### src/rtl/cic_decim_out_stage.sv
// cic_decim_out_stage: decimate, round, saturate and FIFO-buffer a CIC sample stream
module cic_decim_out_stage #(
  parameter int NBW_IN     = 8,
  parameter int NBW_OUT    = 6,
  parameter int DEC_FACTOR = 4,
  parameter int SHIFT      = 2,
  parameter int FIFO_DEPTH = 4
) (
  input  logic                             clock,
  input  logic                             rst_async_n,
  input  logic [NBW_IN-1:0]                i_data,
  input  logic                             i_valid,
  input  logic                             i_phase_clr,
  input  logic                             i_ovf_clr,
  input  logic                             i_ready,
  output logic [NBW_OUT-1:0]               o_data,
  output logic                             o_valid,
  output logic                             o_sat,
  output logic                             o_overflow,
  output logic [$clog2(FIFO_DEPTH+1)-1:0]  o_level
);
  localparam int CW = DEC_FACTOR > 1 ? $clog2(DEC_FACTOR) : 1;
  localparam int AW = $clog2(FIFO_DEPTH);
  localparam int LW = $clog2(FIFO_DEPTH+1);
  localparam logic signed [NBW_IN:0] RND  = (NBW_IN+1)'((2**SHIFT)/2);
  localparam logic signed [NBW_IN:0] MAXV = (NBW_IN+1)'(2**(NBW_OUT-1)-1);
  localparam logic signed [NBW_IN:0] MINV = (NBW_IN+1)'(-(2**(NBW_OUT-1)));
  logic [CW-1:0] cnt;
  logic st_valid, st_sat;
  logic [NBW_OUT-1:0] st_data;
  logic [NBW_OUT-1:0] mem [FIFO_DEPTH];
  logic [AW-1:0] wr_ptr, rd_ptr;
  logic last, keep, wr, pop, full, wr_ok, drop, sat;
  logic signed [NBW_IN:0] rnd, y, yc;
  always_comb begin
    last  = cnt == CW'(DEC_FACTOR-1);
    keep  = i_valid & ~i_phase_clr & last;
    rnd   = $signed({i_data[NBW_IN-1], i_data}) + RND;
    y     = rnd >>> SHIFT;
    sat   = y > MAXV || y < MINV;
    yc    = y > MAXV ? MAXV : y < MINV ? MINV : y;
    wr    = st_valid & ~i_phase_clr;
    pop   = o_valid & i_ready;
    full  = o_level == LW'(FIFO_DEPTH);
    wr_ok = wr & (~full | pop);
    drop  = wr & full & ~pop;
  end
  assign o_valid = o_level != '0;
  assign o_data  = o_valid ? mem[rd_ptr] : '0;
  always_ff @(posedge clock or negedge rst_async_n)
    if (!rst_async_n) begin
      cnt        <= '0;
      st_valid   <= 1'b0;
      st_sat     <= 1'b0;
      st_data    <= '0;
      wr_ptr     <= '0;
      rd_ptr     <= '0;
      o_level    <= '0;
      o_sat      <= 1'b0;
      o_overflow <= 1'b0;
    end else begin
      cnt      <= i_phase_clr ? '0 : i_valid ? (last ? '0 : cnt + 1'b1) : cnt;
      st_valid <= keep;
      if (keep) begin
        st_data <= yc[NBW_OUT-1:0];
        st_sat  <= sat;
      end
      if (wr_ok) wr_ptr <= wr_ptr + 1'b1;
      if (pop) rd_ptr <= rd_ptr + 1'b1;
      o_level    <= o_level + LW'(wr_ok) - LW'(pop);
      o_sat      <= wr_ok & st_sat;
      o_overflow <= drop | (o_overflow & ~i_ovf_clr);
    end
  always_ff @(posedge clock)
    if (wr_ok) mem[wr_ptr] <= st_data;
endmodule

### config.mk
export PLATFORM = ihp-sg13g2
export DESIGN_NAME = cic_decim_out_stage
export DESIGN_NICKNAME = d
export VERILOG_FILES = /design/src/rtl/cic_decim_out_stage.sv
export SDC_FILE = /design/constraint.sdc
export NUM_CORES = 1
export LEC_CHECK = 0
export BUFFER_PORTS_ARGS = -buffer_cell sg13g2_buf_2
export CORE_MARGIN = 17
export CORE_UTILIZATION = 30
export CTS_CLUSTER_SIZE = 8
export DETAILED_ROUTE_END_ITERATION = 12
export GPL_TIMING_DRIVEN = 0
export PLACE_DENSITY_LB_ADDON = 0.05
export SLEW_MARGIN = 20
export SYNTH_ARGS = -nofsm -noshare
export SYNTH_HDL_FRONTEND = slang
export SYNTH_SLANG_ARGS = --single-unit
export TNS_END_PERCENT = 5
### constraint.sdc
create_clock -name clock -period 2.45 [get_ports clock]
set_clock_uncertainty 0.1 [all_clocks]
set_input_delay 0.245 -clock clock [delete_from_list [all_inputs] [get_ports clock]]
set_output_delay 0.245 -clock clock [all_outputs]
set_load 0.005 [all_outputs]
Yosys cells after proc, flatten, opt, wreduce, memory -nomap -nowiden
Memory sizes are Yosys's and may differ from the RTL's. Cells that the tools add are included.

Add/subtract/negate cells: 6. Multipliers: 0. Div/mod/pow operators: 0. $lt $le $gt $ge: 2. Equal/unequal tests: 2. Shift-type cells: 0. Muxes and demuxes: 8. Bitwise gates (word level): 15. Reductions and logical operators: 3.

Operators by type and width (number): $mux 6 (3); $add 8x3->9 const B (1); $and 1x1->1 (9); $gt 7x6->1 const B (1); $lt 7x6->1 const B (1); $add 2x1->2 const B (3); $mux 2 (3); $not 1->1 (4); $add 3x1->3 (1); $eq 3x3->1 const B (1); $reduce_bool 3->1 (1); $sub 3x1->3 (1); $eq 2x2->1 const B (1); $mux 1 (2); $or 1x1->1 (2); $reduce_bool 2->1 (1); $logic_or 1x1->1 (1).

Register bits after elaboration: 19. Latch bits: 0. Bits in writable memories: 24. Bits in read-only memories: 0. Input bits: 14. Output and inout port bits: 12. Word-level logic and storage cells: 46. Memories kept: 1.

Memories: mem (depth 4, width 6, read ports 1, clocked after Yosys merged registers in 0, wr ports 1, line 31) `logic [NBW_OUT-1:0] mem [FIFO_DEPTH];`.

Depth between registers and ports, before layout
Gate-level depths: netlist (run 1).

Word-level depth: 6. Mapped depth: 6. Gate-level depth less buffers: 4.

Worst setup path after synthesis (run 1)
No wires, ideal clock.

Path type: input -> register. From: input i_ready. To: memory mem[3][3]. Library setup time: 0.122 ns. Arrival time: 0.902 ns. Data required time: 2.228 ns. Setup slack: 1.326 ns. Stages on the path: 6. Buffers on the path: 2. Cells stage by stage: buf_4 nor2_2 a21oi_2 and3_1 buf_8 mux2_1.

Cells in the longest elaborated chain, start to end: 5.

RTL lines: from (decl) (line 15) `input logic i_ready,`; $and 1x1->1 (line 43) `pop = o_valid & i_ready;`; $or 1x1->1 (line 45) `wr_ok = wr & (~full | pop);`; $and 1x1->1 (line 45); $mux 1 (line 75) `if (wr_ok) mem[wr_ptr] <= st_data;`; $mux 1 (not written as such) (line 75); to (decl) (line 31).

No other way between the ends.

Final worst setup path (run 1)
From: register o_level[1]. To: output o_data[0].

Cells in the longest elaborated chain, start to end: 2.

RTL lines: from (decl) (line 20) `output logic [$clog2(FIFO_DEPTH+1)-1:0] o_level`; from (signal assigned) (line 70) `o_level <= o_level + LW'(wr_ok) - LW'(pop);`; $reduce_bool 3->1 (line 48) `assign o_valid = o_level != '0;`; $mux 6 (line 49) `assign o_data = o_valid ? mem[rd_ptr] : '0;`; to (decl) (line 16) `output logic [NBW_OUT-1:0] o_data,`.

No other way between the ends.

==> results of run 1 <==
sequential cells by signal, indices dropped and copies added, names as in the netlist:
name,cells
cnt,2
st_valid,1
wr_ptr,2
mem,24
rd_ptr,2
o_level,3
o_overflow,1
st_data,6
st_sat,1
o_sat,1
synthesized netlist by cell type, types with 3 or more instances:
library cell	n	area share
a21oi_1	5	0.012
and2_1	8	0.019
and3_1	3	0.010
buf_1	3	0.0058
buf_4	3	0.012
dfrbpq_1	43	0.57
inv_1	4	0.0058
mux2_1	27	0.13
mux4_1	6	0.061
nand2_1	9	0.018
nand3_1	4	0.0097
nand3b_1	4	0.014
nand4_1	3	0.0088
nor2_1	5	0.0097
nor3_1	3	0.0073
o21ai_1	9	0.022
xnor2_1	6	0.023
xor2_1	3	0.012
cells by family after synthesis:
logic type | synth area share
AOI/OAI and AO/OA | 0.0448
xor gates and xnor gates | 0.0351
buffers and inverters | 0.0321
DFF | 0.565
muxes | 0.193
other | 0.00195
and+or+nand+nor | 0.128
final timing paths:
| path | start | end | slack, ns | cells after the start |
|---|---|---|---|---|
| setup reg to reg | o_level[1] | mem[3][4] | 1.21 | 6 |
| max in group asynchronous | rst_async_n | o_sat | 1.44 | 4 |
| hold reg to reg | st_sat | o_sat | 0.18 | 1 |
| min in group asynchronous | rst_async_n | st_data[0] | 0.26 | 2 |
| setup / recovery | o_level[1] | o_data[0] | 1.04 | 5 |
| hold / removal | i_ovf_clr | o_overflow | 0.05 | 2 |
per-layer routing:
metal   share of wire  wire, um  vias up
Metal1              -         -      726
Metal2           0.54      3280      604
Metal3           0.46      2780       10
Metal4         0.0070        43        0
Metal5              0         0        -
cell type report:
class / count / share of cell area
clock inverters: 5 / 0.00632
multi-input cells: 108 / 0.347
plain buffers: 8 / 0.0228
inverters: 4 / 0.00506
repair buffers: 29 / 0.0586
clock buffers: 9 / 0.0304
flip-flops and latches: 43 / 0.489
tie cells: 24 / 0.0405
report_power, final:
group	internal [mW]	switching, mW
clock	0.141	0.156
combinational	0.0489	0.0320
sequential	0.991	0.0239
stage by stage:
step	setup WS, ns	hold WS, ns	total power, mW	util
6_report	1.04	0.0524	1.39	0.367
5_1_grt	0.886	0.0317	1.45	0.367
4_1_cts	0.980	0.0429	1.41	0.367
3_5_place_dp	1.07	0.169	1.11	0.353
3_3_place_gp	1.14	0.167	1.10	0.350
2_1_floorplan	1.33	0.155	1.08	-
cells in the final DEF (no fill, tap or decap), drive strengths merged:
cell type / count
buf: 46
dfrbpq: 43
mux2: 27
tiehi: 24
nand2: 10
o21ai: 9
inv: 9
and2: 8
mux4: 6
xnor2: 6
a21oi: 6
nor2: 6
nand3b: 4
nand3: 4
nand4: 3
nor3: 3
and3: 3
xor2: 3
nor2b: 3
and4: 2
a21o: 2
nand2b: 2
or3: 1
==> results.toml, run 1 <==
[clock_network]
cts.reportedPaths.clkPinSlew_ns = 0.05
cts_sinks = 43
ctsHoldBuffers = 0
clockBufferDepth = 2
tritoncts = "done"
clock_latency_ns = 0.23
cts_setup_buffers = 0
ctsResizeCount = 0
cts-root-buf = "buf_4"
htree_levels = 3
numCtsBuffers = 9

[synth]
ys_seq_area_frac = 0.565
synth-seq-cells = 43
synth_top_flop_cell = "dfrbpq_1"
netlist_instances = 164
yosys_warnings = 1
netlist_area_um2 = 3730
synth.distinct_cells = 31
postSynthAreaPerCell_um2 = 22.7

[global_routing]
overflow = 0
grtUsagemetal2 = 0.108
grt_pass1_vias = 1470
use_metal3 = 0.0685
grt_max_degree = 9
grt.total_usage = 0.0428
grt_pass1_wl_um = 9850
grt_use_metal4 = 0
top_usage_layer = "Metal2"
antenna_found_initial = 0

[route]
vias = 1340
postRouteAntennaNets = 0
drc = 0
wl_per_cell_um = 26.5
via_per_inst = 5.83
wl_um = 6100
drtIter0Drc = 64
first_pass_iters = 4

[critical_path]
critical-path-top-delay-family = "buffers and inverters"
critPathArrivalTime_ns = 1.07
max_stage_delay_ns = 0.19
worstPathRequired_ns = 2.11
critPathLaunchType = "flop"
path_class = "flop to primary output"
crit_buf_inv = 3
cpMostUsedCell = "buf_1"
worstPathMaxFanout = 8
crit_chain = "buf_1 > or3_1 > buf_1 > and2_1 > buf_2"
worst_path_max_delay_cell = "dfrbpq_1"
critPathCaptureType = "primary output"

[sta]
fin_setup_tns_ns = 0
rsz0062_at_grt = "no"
finalCritPeriodShare = 0.577
fmax_ghz = 0.708
drv_fanout = 0
setup_viol = 0
slew_violations = 0
finalCriticalPeriod_ns = 1.41
relSlewSlack = 0.907
tightest_slew_ns = 0.233
hold_violations = 0

[final_layout]
multi_input_area_um2 = 1490
drive_above_1_share = 0.183
syn2layout_area_growth_pct = 15.5
design_area_um2 = 4300
fillCellCount = 738
regArea_um2 = 2110
num-nets-final = 241
diodes = 0
fin_cells = 230

[flow_run]
drv_cap = 0

[placed_design]
dp_hpwl_um = 4580
io_buffers = 23
routabilityCongestion = 0.490
place_inst = 216
placed_cell_area_um2 = 4150

[pwr]
power.leakage_nw = 484
worst_ir_drop_vdd_mv = 2.34
p_per_area_nw_per_um2 = 324

[hold_path]
hold_class = "primary input to flop"

[die]
ios = 26
num_tap_cells = 0
die_area_um2 = 21200
rows = 28
die_x_um = 145
initial_core_util = 0.318
core-area_um2 = 11700
fp.dieH_um = 145

[run_status]
status = "complete, no violations"
No activity file was read; power rests on OpenSTA's default activity.
==> run 2, diff against run 1 <==
- clock period: 2.45 -> 1.4 ns (I/O delays scaled with it)
==> run 2 against run 1 <==
Effect of this change:
- combinational power up 82%
- global-route usage did not move
- utilization increased by 0.56 points
- count of clock-buffer cells in the layout stayed put
- setup slack got worse by 0.97 ns
- sequential share of layout area is 0.73 points lower
- first-iteration DRC count grew 6.3%
- wire length grew 0.85%
- largest cell class unchanged
==> results.toml, run 2 (same netlist as run 1, synthesis figures left out) <==
[run_status]
status = "complete, no violations"

[clock_network]
cts.reportedPaths.clkPinSlew_ns = 0.04
htree_levels = 3
clock_latency_ns = 0.23
cts_sinks = 43
cts-root-buf = "buf_4"
numCtsBuffers = 9
tritoncts = "done"
clockBufferDepth = 2

[die]
num_tap_cells = 0
core-area_um2 = 11700
ios = 26
die_x_um = 145
die_area_um2 = 21200
initial_core_util = 0.318
fp.dieH_um = 145
rows = 28

[global_routing]
grt_pass1_wl_um = 9860
grt_max_degree = 9
antenna_found_initial = 0
grt_pass1_vias = 1477
overflow = 0
grt.total_usage = 0.0428

[route]
postRouteAntennaNets = 0
drtIter0Drc = 68
wl_per_cell_um = 26.2
wl_um = 6160
first_pass_iters = 4
vias = 1345
drc = 0
via_per_inst = 5.72

[hold_path]
hold_path_startpoint = "i_valid"
hold_class = "primary input to flop"

[flow_run]
drv_cap = 0

[final_layout]
layout_common_cells = "dfrbpq_1 (43), mux2_1 (27), buf_2 (24), tiehi (24), buf_4 (12)"
diodes = 0
syn2layout_area_growth_pct = 17.2
largest_register = "mem"
multi_input_area_um2 = 1500
mostFrequentLayoutCell = "dfrbpq_1"
top_regs = "mem: 24 flops, st_data: 6 flops, o_level: 3 flops"
fillCellCount = 734
num-nets-final = 246
drive_above_1_share = 0.183
regArea_um2 = 2110
largest_reg_flops = 24

[critical_path]
critPathLaunchType = "primary input"
critPathArrivalTime_ns = 1.34
worstSetupStartpoint = "i_phase_clr"
worstPathMaxFanout = 7
r2r_start = "o_level[1]"
path_class = "primary input to flop"
max_stage_delay_ns = 0.36
critPathCaptureType = "flop"
worst_path_max_delay_cell = "dlygate4sd3_1"
regToRegSetupSlack_ns = 0.18
worstPathRequired_ns = 1.41
crit_chain = "dlygate4sd3_1 > buf_2 > nand2b_2 > a21oi_2 > and3_1 > buf_8 > mux2_1"

[sta]
relSlewSlack = 0.907
finalCritPeriodShare = 0.952
whs_ns = 0.0161
fin_setup_tns_ns = 0
tightest_slew_ns = 0.233
hold_violations = 0
setup_viol = 0
fmax_ghz = 0.750
finalCriticalPeriod_ns = 1.33
rsz0062_at_grt = "no"
slew_violations = 0
drv_fanout = 0

[pwr]
switching_share = 0.152
power.internal_mw = 2.07
pwr-share-seq = 0.727
p_per_area_nw_per_um2 = 559
power.leakage_nw = 481
clkPwrFrac = 0.212
worst_ir_drop_vdd_mv = 4.08
power_frac_comb = 0.060
p_switching_mw = 0.371

[placed_design]
io_buffers = 23
routabilityCongestion = 0.490
dp_hpwl_um = 4580
run 2: what timing repair did:
item,4_1_cts,5_1_grt
resized for setup,0,1
endpoints found under the hold margin,4,0
hold buffers,3,0
setup endpoints to repair,0,17
setup buffers,0,3
run 2: stage by stage:
stage / total power, mW / instances / worst slack (ns) / utilization / cell area (um2)
3_5_place_dp: 1.94 / 216 / 0.125 / 0.353 / 4150
2_1_floorplan: 1.89 / 187 / 0.339 / - / 3890
6_report: 2.44 / 235 / 0.0668 / 0.372 / 4370
5_1_grt: 2.54 / 235 / 0.00495 / 0.372 / 4370
4_1_cts: 2.47 / 233 / 0.0227 / 0.371 / 4350
3_3_place_gp: 1.93 / 210 / 0.200 / 0.350 / 4100
run 2: per-layer routing:
| metal | part of all wire | global-route usage | routed length [um] | up-vias |
|---|---|---|---|---|
| Metal4 | 0.0060 | 0 | 37 | 0 |
| Metal3 | 0.45 | 0.0685 | 2790 | 8 |
| Metal5 | 0 | 0 | 0 | - |
| Metal2 | 0.54 | 0.108 | 3330 | 602 |
| Metal1 | - | - | - | 735 |
run 2: worst max-delay path: cells and delay by family:
family / cells / cell delay [ns]
AND/OR/NAND/NOR: 2 / 0.33
AO/OA/AOI/OAI: 1 / 0.16
buffers and inverters: 3 / 0.55
multiplexers: 1 / 0.16
run 2: worst paths after layout:
| kind | end | cells past startpoint |
|---|---|---|
| max | mem[3][4] | 7 |
| min | cnt[0] | 3 |
| max reg2reg | mem[3][4] | 6 |
| min reg2reg | o_sat | 1 |
| max in group asynchronous | o_sat | 4 |
| min in group asynchronous | st_data[0] | 2 |
run 2: area by class of cell:
cell class	instances	share of cell area
multi-input combinational	108	0.342
buffer	7	0.0208
tie	24	0.0399
timing repair buffer	35	0.0739
inverter	4	0.00498
sequential	43	0.482
clock inverter	5	0.00623
clock buffer	9	0.0299
run 2: power by group through the flow:
stage / Sequential, mW / Clock, mW / Combinational [mW]
2_1_floorplan: 1.78 / 0 / 0.106
3_5_place_dp: 1.80 / 0 / 0.141
3_3_place_gp: 1.80 / 0 / 0.136
5_1_grt: 1.78 / 0.594 / 0.160
6_report: 1.78 / 0.519 / 0.147
4_1_cts: 1.78 / 0.544 / 0.147
==> run 3, diff against run 2 <==
- GPL_TIMING_DRIVEN: 0 -> unset
==> run 3 against run 2 <==
Effect of this change:
- highest routed layer unchanged
- clock power grew 1%
- fmax rose by 2.1%
- setup slack improved by 0.028 ns
==> results.toml, run 3 (same netlist as run 1, synthesis figures left out) <==
[run_status]
status = "complete, no violations"

[sta]
relSlewSlack = 0.819
finalCritPeriodShare = 0.932
drv_fanout = 0
setup_viol = 0
hold_violations = 0
slew_violations = 0
tightest_slew_ns = 0.453
fmax_ghz = 0.766
fin_setup_tns_ns = 0
finalCriticalPeriod_ns = 1.31
rsz0062_at_grt = "no"

[final_layout]
num-nets-final = 248
layout_common_cells = "dfrbpq_1 (43), mux2_1 (27), buf_2 (24), tiehi (24), buf_1 (15)"
mostFrequentLayoutCell = "dfrbpq_1"
largest_register = "mem"
fin_util = 0.372
diodes = 0
largest_reg_flops = 24
drive_above_1_share = 0.173
top_regs = "mem: 24 flops, st_data: 6 flops, o_level: 3 flops"
syn2layout_area_growth_pct = 17.2

[die]
core-area_um2 = 11700
die_x_um = 145
rows = 28
initial_core_util = 0.318
fp.dieH_um = 145
ios = 26
num_tap_cells = 0
die_area_um2 = 21200

[placed_design]
dp_hpwl_um = 4480
routabilityCongestion = 0.490
io_buffers = 24

[global_routing]
grt.total_usage = 0.0422
grt_max_degree = 9
grt_pass1_wl_um = 9720
grt_pass1_vias = 1500
antenna_found_initial = 0
overflow = 0

[clock_network]
clock_latency_ns = 0.22
clockBufferDepth = 2
cts.reportedPaths.clkPinSlew_ns = 0.05
htree_levels = 3
cts-root-buf = "buf_4"
tritoncts = "done"
numCtsBuffers = 9
cts_sinks = 43

[critical_path]
worst_path_max_delay_cell = "dfrbpq_1"
r2r_start = "st_valid"
crit_chain = "buf_8 > mux4_1 > and2_1 > buf_2"
critPathLaunchType = "flop"
critPathArrivalTime_ns = 1.07
worstPathMaxFanout = 5
worstSetupStartpoint = "rd_ptr[0]"
path_class = "flop to primary output"
critPathCaptureType = "primary output"
worstPathRequired_ns = 1.16
crit_buf_inv = 2
critical-path-top-delay-family = "flip-flops"
max_stage_delay_ns = 0.31

[route]
drtIter0Drc = 55
wl_um = 6050
first_pass_iters = 4
vias = 1324
drc = 0
via_per_inst = 5.59
wl_per_cell_um = 25.5
postRouteAntennaNets = 0

[flow_run]
drv_cap = 0

[pwr]
p_per_area_nw_per_um2 = 561
power.leakage_nw = 478
worst_ir_drop_vdd_mv = 4.28

[hold_path]
hold_class = "primary input to flop"
hold_path_startpoint = "i_ready"
[run 3: cell types whose count changed in the layout (fill, tap and decap cells not counted), sizes merged]
cell,delta
buf,+2
[run 3: stage by stage]
step	cells	setup WS [ns]	hold WS (ns)	power, mW	instance area [um2]
6_report	237	0.0947	0.0341	2.45	4370
5_1_grt	237	0.00387	0.0262	2.54	4370
4_1_cts	235	0.0154	0.0251	2.48	4350
3_5_place_dp	218	0.0526	0.166	1.95	4150
3_3_place_gp	218	0.0828	0.166	1.94	4150
2_1_floorplan	187	0.339	0.0959	1.89	3890
[run 3: repair_timing]
item / in CTS / in global routing
resized for setup: 0 / 1
setup endpoints to repair: 0 / 4
hold endpoints to repair: 3 / 0
hold buffers: 3 / 0
setup buffers: 0 / 2
[run 3: worst reg2reg max path, stage delays in order, from the launching register on]
cell	delay [ns]
dfrbpq_1	0.19
nand2b_2	0.10
a21oi_2	0.11
nand3b_1	0.41
mux2_1	0.22
[run 3: worst paths after layout]
| kind | end | slack (ns) | cells after the start |
|---|---|---|---|
| setup / recovery | o_data[1] | 0.09 | 4 |
| hold / removal | o_overflow | 0.03 | 4 |
| setup reg to reg | mem[2][2] | 0.14 | 4 |
| hold reg to reg | o_sat | 0.18 | 1 |
| max in group asynchronous | o_level[0] | 0.87 | 2 |
| min in group asynchronous | st_data[4] | 0.05 | 1 |
[run 3: final cells by class]
| type | count | area [um2] |
|---|---|---|
| Inverter | 4 | 21.8 |
| Clock inverter | 5 | 27.2 |
| Multi-Input combinational cell | 108 | 1500 |
| Tie cell | 24 | 174 |
| Timing Repair Buffer | 44 | 414 |
| Fill cell | 742 | 7370 |
| Clock buffer | 9 | 131 |
| Sequential cell | 43 | 2110 |
[run 3: metal layers]
metal / vias up / global-route usage / wire (um)
Metal1: 740 / - / -
Metal2: 576 / 0.105 / 3320
Metal3: 8 / 0.0680 / 2700
Metal4: 0 / 0 / 31
Metal5: - / 0 / 0
[run 3: where the power goes]
group | internal, mW | switching (mW)
logic | 0.0929 | 0.0516
registers | 1.73 | 0.0487
clock network | 0.247 | 0.278
